--- src/rtl/handshake_receiver_if.sv ---
// Bundle for the four-phase REQ/ACK crossing plus the sink-side valid/ready port.
// The master side drives request, data and ready. The slave side is the receiver.
interface handshake_receiver_if #(
    parameter int DATA_WIDTH  = 1,
    parameter int COUNT_WIDTH = 16
);
    logic                   asyncRequest;
    logic [DATA_WIDTH-1:0]  asyncData;
    logic                   asyncAcknowledge;
    logic                   sinkValid;
    logic                   sinkReady;
    logic [DATA_WIDTH-1:0]  sinkData;
    logic [COUNT_WIDTH-1:0] transferCount;

    modport master (
        output asyncRequest,
        output asyncData,
        output sinkReady,
        input  asyncAcknowledge,
        input  sinkValid,
        input  sinkData,
        input  transferCount
    );

    modport slave (
        input  asyncRequest,
        input  asyncData,
        input  sinkReady,
        output asyncAcknowledge,
        output sinkValid,
        output sinkData,
        output transferCount
    );
endinterface

--- src/rtl/handshake_receiver.sv ---
// Sink-side endpoint of a four-phase bundled-data REQ/ACK clock-domain crossing.
// Define HANDSHAKE_RECEIVER_EARLY_ACK_EN for early acknowledge with a one-word buffer.
module handshake_receiver #(
    parameter int DATA_WIDTH         = 1,
    parameter int SYNCHRONIZER_WIDTH = 2,
    parameter int COUNT_WIDTH        = 16
) (
    input  logic                sinkClock,
    input  logic                sinkReset_n,
    handshake_receiver_if.slave bus
);
    typedef enum logic [1:0] {
        IDLE,
        PRESENT,
        RELEASE
    } state_t;

    state_t                        state;
    logic [SYNCHRONIZER_WIDTH-1:0] syncStages;
    logic                          syncRequest;
    logic                          accept;

    assign syncRequest = syncStages[SYNCHRONIZER_WIDTH-1];
    assign accept      = bus.sinkValid && bus.sinkReady;

    // Only the request crosses domains; data is qualified by syncRequest.
    always_ff @(posedge sinkClock or negedge sinkReset_n) begin
        if (!sinkReset_n) begin
            syncStages <= '0;
        end else begin
            syncStages <= {syncStages[SYNCHRONIZER_WIDTH-2:0], bus.asyncRequest};
        end
    end

    always_ff @(posedge sinkClock or negedge sinkReset_n) begin
        if (!sinkReset_n) begin
            bus.transferCount <= '0;
        end else if (accept) begin
            bus.transferCount <= bus.transferCount + 1'b1;
        end
    end

    always_ff @(posedge sinkClock or negedge sinkReset_n) begin
        if (!sinkReset_n) begin
            state                <= IDLE;
            bus.asyncAcknowledge <= 1'b0;
            bus.sinkValid        <= 1'b0;
            bus.sinkData         <= '0;
        end else begin
            unique case (state)
`ifdef HANDSHAKE_RECEIVER_EARLY_ACK_EN
                // Capture may overlap delivery of the buffered word.
                IDLE: begin
                    if (syncRequest && (!bus.sinkValid || bus.sinkReady)) begin
                        bus.sinkData         <= bus.asyncData;
                        bus.sinkValid        <= 1'b1;
                        bus.asyncAcknowledge <= 1'b1;
                        state                <= RELEASE;
                    end else if (accept) begin
                        bus.sinkValid <= 1'b0;
                    end
                end
                RELEASE: begin
                    if (accept) begin
                        bus.sinkValid <= 1'b0;
                    end
                    if (!syncRequest) begin
                        bus.asyncAcknowledge <= 1'b0;
                        state                <= IDLE;
                    end
                end
`else
                IDLE: begin
                    if (syncRequest) begin
                        bus.sinkData  <= bus.asyncData;
                        bus.sinkValid <= 1'b1;
                        state         <= PRESENT;
                    end
                end
                PRESENT: begin
                    if (accept) begin
                        bus.sinkValid        <= 1'b0;
                        bus.asyncAcknowledge <= 1'b1;
                        state                <= RELEASE;
                    end
                end
                RELEASE: begin
                    if (!syncRequest) begin
                        bus.asyncAcknowledge <= 1'b0;
                        state                <= IDLE;
                    end
                end
`endif
                default: begin
                    state <= IDLE;
                end
            endcase
        end
    end
endmodule

--- src/flat_wrapper.sv ---
// flat-port wrapper written by rule: the top's interface ports become plain ports
module handshake_receiver_flat 
#(
    parameter int DATA_WIDTH         = 1,
    parameter int SYNCHRONIZER_WIDTH = 2,
    parameter int COUNT_WIDTH        = 16
)
  (sinkClock, sinkReset_n, bus_asyncRequest, bus_asyncData, bus_sinkReady, bus_asyncAcknowledge, bus_sinkValid, bus_sinkData, bus_transferCount);
  handshake_receiver_if #(.DATA_WIDTH(DATA_WIDTH), .COUNT_WIDTH(COUNT_WIDTH)) bus_i ();
  input  logic sinkClock;
  input  logic sinkReset_n;
  input wire logic [$bits(bus_i.asyncRequest)-1:0] bus_asyncRequest;
  input wire logic [$bits(bus_i.asyncData)-1:0] bus_asyncData;
  input wire logic [$bits(bus_i.sinkReady)-1:0] bus_sinkReady;
  output wire logic [$bits(bus_i.asyncAcknowledge)-1:0] bus_asyncAcknowledge;
  output wire logic [$bits(bus_i.sinkValid)-1:0] bus_sinkValid;
  output wire logic [$bits(bus_i.sinkData)-1:0] bus_sinkData;
  output wire logic [$bits(bus_i.transferCount)-1:0] bus_transferCount;
  assign bus_i.asyncRequest = bus_asyncRequest;
  assign bus_i.asyncData = bus_asyncData;
  assign bus_i.sinkReady = bus_sinkReady;
  assign bus_asyncAcknowledge = bus_i.asyncAcknowledge;
  assign bus_sinkValid = bus_i.sinkValid;
  assign bus_sinkData = bus_i.sinkData;
  assign bus_transferCount = bus_i.transferCount;
  handshake_receiver #(.DATA_WIDTH(DATA_WIDTH), .SYNCHRONIZER_WIDTH(SYNCHRONIZER_WIDTH), .COUNT_WIDTH(COUNT_WIDTH)) u_core (.sinkClock(sinkClock), .sinkReset_n(sinkReset_n), .bus(bus_i));
endmodule
--- config.mk ---
export PLATFORM = asap7
export DESIGN_NAME = handshake_receiver_flat
export DESIGN_NICKNAME = d
export VERILOG_FILES = /design/src/rtl/handshake_receiver_if.sv /design/src/rtl/handshake_receiver.sv /design/src/flat_wrapper.sv
export SDC_FILE = /design/constraint.sdc
export NUM_CORES = 1
export LEC_CHECK = 0
export ABC_CLOCK_PERIOD_IN_PS = 460
export BUFFER_PORTS_ARGS = -buffer_cell BUFx4_ASAP7_75t_R
export CAP_MARGIN = 20
export CORE_MARGIN = 1
export CORE_UTILIZATION = 58
export CORNER = BC
export CTS_CLUSTER_DIAMETER = 5
export DETAILED_ROUTE_END_ITERATION = 10
export PLACE_DENSITY = 0.84
export SLEW_MARGIN = 20
export SYNTH_ARGS = -nofsm -noshare
export SYNTH_HDL_FRONTEND = slang
export SYNTH_SLANG_ARGS = --single-unit
--- constraint.sdc ---
# times in ps, capacitances in fF
create_clock -name sinkClock -period 460 [get_ports sinkClock]
set_clock_uncertainty 20 [all_clocks]
set_input_delay 23 -clock sinkClock [delete_from_list [all_inputs] [get_ports sinkClock]]
set_output_delay 23 -clock sinkClock [all_outputs]
set_load 5 [all_outputs]
==> results.cfg, run 1 <==
[drt]
drtPass1Iterations = 2
antenna_left = 0
vias = 1060
initialDrtViolationCount = 11
remaining_drc_errors = 0
via_per_inst = 5.49
wire_per_inst_um = 1.34
wirelength_um = 258

[timing]
fmax_mhz = 4490
period_share_pct = 48.4
setup_tns_ps = 0
slew_headroom_pct = 77.0
worst_pin_slew_ps = 73.5
drv_slew = 0
rsz0062_at_grt = no
whs_ps = 1.80
final.min_clock_period_ps = 223
setup_viol_count_final = 0
hold_viol = 0

[logic_synthesis]
async_flop_share_pct = 100
synth_top_area_share_pct = 54.9
synth.distinct_cells = 21
yosysWarnings = 1
synthCells = 99
ys_top_cells_by_count = 24 x INVx1, 23 x DFFASRHQNx1, 10 x XNOR2x2
syn_avg_cell_area_um2 = 0.161
yosysSeqAreaShare_pct = 54.9
syn_area_um2 = 15.9
synth_most_common_cell = INVx1
synth_area_leaders = DFFASRHQNx1 55%, XNOR2x2 10%, INVx1 6.6%
synth_top_area_cell = DFFASRHQNx1
synthFlopType = DFFASRHQNx1
synth-seq-cells = 23

[cells_and_area]
syn2layout_area_growth_pct = 32.4
n_antenna_cell = 0
n_fill_cell = 145
final_nets = 161
layout-drive-gt1-share_pct = 36.1

[critical_path]
cp_slowest_cell = OR5x1
cp_cell_sequence = OR2x2 -> OR5x1 -> OR3x4 -> XNOR2x2
critPathKind = reg -> reg
cp.arrival_ps = 226
end_kind = flip-flop
cp_max_fo = 12
cp.required_ps = 463
crit_path_max_incr_delay_ps = 59
reg2reg_depth = 4
start_kind = flip-flop

[cts]
htreeDepth = 1
clockBufferDepth = 2
path_clk_slew_ps = 26
tritoncts = done
clock-root-buffer = BUFx2
post-cts-setup-buffers = 0
clk_latency_ps = 36
numCtsBuffers = 3
cts_sinks = 23

[outcome]
status = completed

[job]
maxCapViolCount = 0

[floorplan]
die_h_um = 7.23
placementRows = 19
io_pins = 24
start_util_pct = 59.8
die_w_um = 7.23
core-area_um2 = 26.6
dieArea_um2 = 52.3

[global_routing]
track_usage_pct = 6.33
grt_pass1_vias = 1002
grt_pass1_wl_um = 422
globalRouteOverflowTotal = 0
grt_max_degree = 24

[hold_path]
worstHoldPathType = in -> async

[placement]
hpwl_um = 194
portBuffers = 23
gp_congestion = 0.488

[power_and_ir_drop]
power.total_uw = 311
power_density_mw_per_mm2 = 14800
max-vdd-ir-drop_mv = 7.16
p_leak_uw = 0.0101
-- metrics by stage --
stage / utilization [%] / instances / setup slack (ps) / area (um2)
after floorplan: - / 121 / 262 / 16.9
after global placement: 75.8 / 181 / 246 / 20.2
after detailed placement: 75.8 / 181 / 242 / 20.2
after CTS: 79.1 / 193 / 238 / 21.0
after global routing: 79.1 / 193 / 235 / 21.0
final: 79.1 / 193 / 237 / 21.0
-- worst max-delay path: cells and delay by family (launching register included) --
| kind | cells | cell delay, ps |
|---|---|---|
| XOR/XNOR | 1 | 21 |
| flip-flops | 1 | 49 |
| AND/OR/NAND/NOR | 3 | 119 |
-- final cells by class --
cell class	count	area (um2)	area share (%)
Sequential cell	23	8.72	41.4
Multi-Input combinational cell	50	5.93	28.2
Timing Repair Buffer	31	2.93	13.9
Tap cell	38	1.11	5.27
Inverter	24	1.05	4.99
Tie cell	23	1.01	4.78
Clock buffer	4	0.292	1.39
-- power breakdown --
part | total [uW] | switching (uW) | internal (uW)
combinational | 149 | 74.6 | 74.3
sequential | 128 | 26.6 | 101
clock | 33.8 | 22.1 | 11.7
total | 311 | 123 | 187
-- layer usage --
layer | up-vias | GRT usage [%] | wire (um)
M1 | 396 | - | -
M7 | - | 0 | 0
M4 | 19 | 2.03 | 22
M5 | 0 | 3.57 | 17
M6 | 0 | 0 | 0
M3 | 68 | 12.7 | 129
M2 | 577 | 13.0 | 88
-- final timing paths --
check                                              endpoint                        start  slack [ps]
worst max-delay path            u_core.bus.transferCount[6]  u_core.bus.transferCount[2]         237
worst min-delay path                        u_core.state[0]                  sinkReset_n           2
worst max register to register  u_core.bus.transferCount[6]  u_core.bus.transferCount[2]         237
worst min register to register         u_core.syncStages[1]         u_core.syncStages[0]          12
max in group asynchronous              u_core.syncStages[0]                  sinkReset_n         401
min in group sinkClock                 u_core.syncStages[0]             bus_asyncRequest           5
-- timing repair --
| action | CTS | global route |
|---|---|---|
| gates resized for setup | 0 | 0 |
| endpoints found under the hold margin | 26 | 0 |
| hold buffers | 8 | 0 |
-- flip-flops by register name (all words and copies together) (netlist names) --
register	flops
u_core.bus.sinkData	1
u_core.syncStages	2
u_core.bus.asyncAcknowledge	1
u_core.bus.transferCount	16
u_core.state	2
u_core.bus.sinkValid	1
-- kinds of logic (layout without fill, tap and decap cells) --
group | after synthesis | count (layout) | share of synthesized area [%]
AND/OR/NAND/NOR | 26 | 26 | 16.2
buffers and inverters | 25 | 59 | 7.52
flip-flops | 23 | 23 | 54.9
XOR/XNOR | 14 | 14 | 14.5
AO/OA/AOI/OAI | 10 | 10 | 6.61
other | 1 | 23 | 0.275
-- cells in the final DEF (no fill, tap or decap) --
cell / synthesis / final
INVx1: 24 / 24
BUFx4: 0 / 23
DFFASRHQNx1: 23 / 23
TIEHIx1: 1 / 23
BUFx2: 0 / 12
XNOR2x2: 10 / 10
OR3x1: 8 / 8
AO21x1: 4 / 4
OR4x1: 4 / 4
XNOR2x1: 4 / 4
OR5x1: 3 / 3
OR4x2: 3 / 3
AND2x2: 2 / 2
OAI21x1: 2 / 2
OA21x2: 2 / 2
NOR2x1: 2 / 2
OA211x2: 1 / 1
OR2x2: 1 / 1
AND3x1: 1 / 1
AOI22x1: 1 / 1
OR3x4: 1 / 1
OR2x4: 1 / 1
Power figures use the tool's default switching activity.
==> inputs of run 2 (changes only) <==
--- a/config.mk
+++ b/config.mk
@@ -5,15 +5,15 @@
 export SDC_FILE = /design/constraint.sdc
 export NUM_CORES = 1
 export LEC_CHECK = 0
-export ABC_CLOCK_PERIOD_IN_PS = 460
+export ABC_CLOCK_PERIOD_IN_PS = 190
 export BUFFER_PORTS_ARGS = -buffer_cell BUFx4_ASAP7_75t_R
 export CAP_MARGIN = 20
 export CORE_MARGIN = 1
-export CORE_UTILIZATION = 58
+export CORE_UTILIZATION = 49
 export CORNER = BC
 export CTS_CLUSTER_DIAMETER = 5
 export DETAILED_ROUTE_END_ITERATION = 10
-export PLACE_DENSITY = 0.84
+export PLACE_DENSITY = 0.76
 export SLEW_MARGIN = 20
 export SYNTH_ARGS = -nofsm -noshare
 export SYNTH_HDL_FRONTEND = slang
==> constraint.sdc (replaced) <==
# times in ps, capacitances in fF
create_clock -name sinkClock -period 190 [get_ports sinkClock]
set_clock_uncertainty 20 [all_clocks]
set_input_delay 9.5 -clock sinkClock [delete_from_list [all_inputs] [get_ports sinkClock]]
set_output_delay 9.5 -clock sinkClock [all_outputs]
set_load 5 [all_outputs]
==> run 2 against run 1 <==
  * The run now ends with negative setup slack unresolved
  * Largest cell class unchanged
  * Hold slack improved by 0.51 ps
  * Via count increased by 5.8%
  * Critical path depth increased by 2
  * First-iteration DRC count increased to 5.1 times the previous value
  * Core utilization decreased by 2.7 points
  * Die area increased by 13%
  * Maximum frequency increased by 9.9%
  * Non-clock buffer count increased by 22
  * Sequential power increased by 130%
  * Setup slack got worse by 250 ps
==> results.cfg, run 2 (same netlist as run 1, synthesis figures left out) <==
[outcome]
status = complete, but fails checks
failed_checks = negative setup slack

[cts]
tritoncts = done
clk_latency_ps = 36
cts_sinks = 23
cts_resized = 0
clock-root-buffer = BUFx2
numCtsBuffers = 3
path_clk_slew_ps = 30
htreeDepth = 1
clockBufferDepth = 2

[timing]
fin_ws_ps = -12.7
fmax_mhz = 4930
slew_headroom_pct = 76.9
setup_viol_count_final = 10
setup_tns_ps = -83.0
final.min_clock_period_ps = 203
rsz0062_at_grt = yes
drv_slew = 0
whs_ps = 2.31
period_share_pct = 107
hold_viol = 0
worst_pin_slew_ps = 73.8

[cells_and_area]
n_antenna_cell = 0
largest_register = u_core.bus.transferCount
layout-drive-gt1-share_pct = 44.1
final_cell_mix = 24 x INVx1, 23 x BUFx4, 23 x DFFASRHQNx1, 23 x TIEHIx1
utilization_pct = 76.4
final_nets = 183
n_fill_cell = 164
final_common_cell = INVx1
regArea_um2 = 8.72
top_regs = u_core.bus.transferCount x16, u_core.state x2, u_core.syncStages x2
syn2layout_area_growth_pct = 45.8
postLayoutCellArea_um2 = 23.2
multi_input_comb_area_um2 = 5.93
largest_reg_flops = 16

[placement]
gp_congestion = 0.499
postPlaceCellArea_um2 = 21.5
hpwl_um = 214
portBuffers = 23

[power_and_ir_drop]
swShare_pct = 37.0
p_clk_share_pct = 13.4
p_switching_uw = 313
max-vdd-ir-drop_mv = 20.3
pwr-share-seq_pct = 34.0
p_leak_uw = 0.0122
combPwrFrac_pct = 52.6
power.total_uw = 847
p_int_uw = 534
power_density_mw_per_mm2 = 36500

[critical_path]
critPathKind = reg -> reg
timing.rr.start = u_core.bus.transferCount[2]
startpoint = u_core.bus.transferCount[2]
cp_max_fo = 8
cp.required_ps = 194
cp.arrival_ps = 206
end_kind = flip-flop
start_kind = flip-flop

[global_routing]
grt_pass1_wl_um = 492
grt_pass1_vias = 1178
grt_max_degree = 24
globalRouteOverflowTotal = 0
track_usage_pct = 6.46

[drt]
drtPass1Iterations = 2
wire_per_inst_um = 1.29
antenna_left = 0
via_per_inst = 5.17
vias = 1121
remaining_drc_errors = 0
initialDrtViolationCount = 56
wirelength_um = 281

[floorplan]
dieArea_um2 = 59.2
core-area_um2 = 30.3
die_w_um = 7.70
die_h_um = 7.70
io_pins = 24
start_util_pct = 52.4
placementRows = 20

[hold_path]
worstHoldPathType = in -> reg
holdCritStartpoint = bus_asyncRequest

[job]
maxCapViolCount = 0
[run 2: cell types whose count changed in the layout (fill, tap and decap cells not counted)]
cell,previous run,this run
BUFx3,0,16
BUFx2,12,16
BUFx12,0,1
BUFx6f,0,1
[run 2: metrics by stage]
step | std cells | setup slack, ps
6_report | 217 | -12.7
5_1_grt | 217 | -16.0
4_1_cts | 216 | -10.6
3_5_place_dp | 197 | -13.8
3_3_place_gp | 197 | -10.8
2_1_floorplan | 121 | -6.39
[run 2: path summary, 6_finish.rpt]
path,end,slack [ps],cells past startpoint
hold / removal,u_core.syncStages[0],2,5
setup / recovery,u_core.bus.transferCount[8],-13,6
setup reg to reg,u_core.bus.transferCount[8],-13,6
min in group asynchronous,u_core.bus.transferCount[15],10,5
max in group asynchronous,u_core.bus.transferCount[9],122,5
hold reg to reg,u_core.syncStages[1],12,1
[run 2: critical path, stage by stage (launching register included)]
cell	delay [ps]
DFFASRHQNx1	46
OR2x2	19
OR5x1	38
BUFx6f	21
BUFx3	14
NOR2x1	8
XNOR2x2	22
[run 2: area by class of cell]
| class | instances | share of cell area [%] |
|---|---|---|
| inverter | 24 | 4.53 |
| tap | 40 | 5.03 |
| tie | 23 | 4.34 |
| clock buffer | 4 | 1.95 |
| sequential | 23 | 37.6 |
| multi-input combinational | 50 | 25.6 |
| timing repair buffer | 53 | 20.9 |
[run 2: power groups by stage]
stage | Combinational (uW) | Sequential, uW | Clock, uW
after detailed placement | 429 | 293 | 0
final | 445 | 288 | 114
after floorplan | 251 | 306 | 0
after global routing | 461 | 291 | 121
after CTS | 447 | 288 | 114
after global placement | 424 | 292 | 0
[run 2: metal layers]
| metal | up-vias | share of wire, % | track usage (%) | routed length (um) |
|---|---|---|---|---|
| M7 | - | 0 | 0 | 0 |
| M6 | 0 | 0 | 0 | 0 |
| M5 | 0 | 5.0 | 2.81 | 14 |
| M4 | 17 | 6.4 | 1.84 | 18 |
| M3 | 45 | 52 | 13.4 | 146 |
| M2 | 614 | 36 | 13.5 | 102 |
| M1 | 445 | - | - | - |
[run 2: what timing repair did]
item	CTS	global route
endpoints found under the hold margin	28	0
hold buffers	13	0
pin swaps	3	3
endpoints found under the setup margin	9	9
setup buffers	2	1
==> inputs of run 3 (changes only) <==
--- a/config.mk
+++ b/config.mk
@@ -6,7 +6,7 @@
 export NUM_CORES = 1
 export LEC_CHECK = 0
 export ABC_CLOCK_PERIOD_IN_PS = 190
-export BUFFER_PORTS_ARGS = -buffer_cell BUFx4_ASAP7_75t_R
+export BUFFER_PORTS_ARGS = -buffer_cell BUFx2_ASAP7_75t_R
 export CAP_MARGIN = 20
 export CORE_MARGIN = 1
 export CORE_UTILIZATION = 49
==> run 3 against run 2 <==
  * The flow still finishes with violations (negative setup slack)
  * First-iteration DRC count decreased by 45%
  * Die area did not move
  * Register-to-register slack better by 3 ps
  * Count of clock-buffer cells in the layout did not move
  * Sequential cell count unchanged
  * Clock power fell by 29%
  * Routed wire length shrank 1.1%
  * Hold slack gained 3.4 ps
==> results.cfg, run 3 (same netlist as run 1, synthesis figures left out) <==
[floorplan]
die_w_um = 7.70
io_pins = 24
die_h_um = 7.70
core-area_um2 = 30.3
placementRows = 20
start_util_pct = 52.4
dieArea_um2 = 59.2

[placement]
hpwl_um = 205
gp_congestion = 0.501
portBuffers = 23
postPlaceCellArea_um2 = 20.8
dp_cells = 197

[critical_path]
crit_path_max_incr_delay_ps = 47
critPathKind = reg -> reg
path_buf_inv = 1
reg2reg_depth = 5
crit_top_cell = OR5x1
reg2reg_slack_ps = -10
cp.required_ps = 192
cp_slowest_cell = DFFASRHQNx1
timing.rr.start = u_core.bus.transferCount[3]
cp_max_fo = 8
r2r_end = u_core.bus.transferCount[11]
crit_family = simple AND/OR/NAND/NOR gates
end_kind = flip-flop
cp_cell_sequence = OR2x2 -> OR5x1 -> BUFx6f -> OR5x1 -> XNOR2x1
start_kind = flip-flop
cp.arrival_ps = 202

[timing]
fmax_mhz = 5010
rsz0062_at_grt = yes
fin_ws_ps = -9.59
setup_tns_ps = -65.4
final.min_clock_period_ps = 200
slew_headroom_pct = 75.7
drv_slew = 0
hold_viol = 0
setup_viol_count_final = 10
period_share_pct = 105
worst_pin_slew_ps = 77.6

[cells_and_area]
n_antenna_cell = 0
largest_register = u_core.bus.transferCount
final_common_cell = BUFx2
top_regs = u_core.bus.transferCount x16, u_core.state x2, u_core.syncStages x2
postLayoutCellArea_um2 = 22.8
syn2layout_area_growth_pct = 43.6
final_cell_mix = 43 x BUFx2, 24 x INVx1, 23 x DFFASRHQNx1, 23 x TIEHIx1, 19 x BUFx3
final-instance-count-excl-fill = 223
layout-drive-gt1-share_pct = 45.9
largest_reg_flops = 16
regArea_um2 = 8.72
multi_input_comb_area_um2 = 5.93
final_nets = 189
n_fill_cell = 163

[drt]
drtPass1Iterations = 2
via_per_inst = 5.20
wire_per_inst_um = 1.25
dr_wl_m3_um = 139
wl_m2_um = 103
wirelength_um = 278
vias = 1160
dr_wl_m4_um = 19
remaining_drc_errors = 0
initialDrtViolationCount = 31
antenna_left = 0

[cts]
tritoncts = done
clock-root-buffer = BUFx2
clk_latency_ps = 35
cts_sinks = 23
path_clk_slew_ps = 27
clockBufferDepth = 2
htreeDepth = 1
numCtsBuffers = 3

[power_and_ir_drop]
power.total_uw = 795
p_leak_uw = 0.0117
power_density_mw_per_mm2 = 34900
max-vdd-ir-drop_mv = 20.6

[global_routing]
grt_max_degree = 24
grt_pass1_wl_um = 492
track_usage_pct = 6.39
grt_pass1_vias = 1182
globalRouteOverflowTotal = 0

[job]
maxCapViolCount = 0

[outcome]
status = complete, but fails checks
failed_checks = negative setup slack

[hold_path]
worstHoldPathType = in -> async
## run 3: cell count changes in the layout (fill, tap and decap cells not counted), sizes merged
cell / delta
BUF: +6
## run 3: layout make-up
type                            count  area share [%]
Sequential cell                    23            38.2
Multi-Input combinational cell     50            26.0
Tap cell                           40            5.11
Tie cell                           23            4.41
Clock buffer                        4            1.28
Timing Repair Buffer               59            20.4
Inverter                           24            4.60
## run 3: through the flow
stage,util (%),setup slack (ps),hold slack [ps]
2_1_floorplan,-,-6.39,-27.4
3_3_place_gp,68.7,-10.8,-9.41
3_5_place_dp,68.7,-13.7,-9.31
4_1_cts,74.4,-8.78,1.18
5_1_grt,75.2,-14.3,4.92
6_report,75.2,-9.59,5.72
## run 3: worst max path at each step
stage | from | to | slack [ps] | cells past startpoint
floorplan | u_core.bus.transferCount[2] | u_core.bus.transferCount[11] | -6 | 5
detailed placement | u_core.bus.transferCount[3] | u_core.bus.transferCount[11] | -14 | 5
finish | u_core.bus.transferCount[3] | u_core.bus.transferCount[11] | -10 | 5
CTS | u_core.bus.transferCount[3] | u_core.bus.transferCount[11] | -9 | 5
global route | u_core.bus.transferCount[3] | u_core.bus.transferCount[11] | -14 | 5
global placement | u_core.bus.transferCount[3] | u_core.bus.transferCount[11] | -11 | 5
## run 3: timing repair
item,CTS,global route
hold endpoints to repair,28,1
hold buffers,15,1
pin swaps,3,2
setup buffers,4,2
endpoints found under the setup margin,9,10
gates resized for setup,0,0
## run 3: where the power goes
group	internal, uW	switching, uW
clock network	28.3	52.6
registers	245	42.9
logic	210	217
total	483	312
## run 3: tightest hold or removal path: stages
cell   delay [ps]
BUFx2          10
BUFx2          12
BUFx2          12
BUFx2          12
BUFx2          34
## run 3: metal layers
metal  global-route usage [%]  share of wire (%)  up-vias
M6                          0                  0        0
M7                          0                  0        -
M5                       3.03                5.8        0
M2                       13.4                 37      629
M3                       12.9                 50       60
M4                       1.98                6.8       18
M1                          -                  -      453
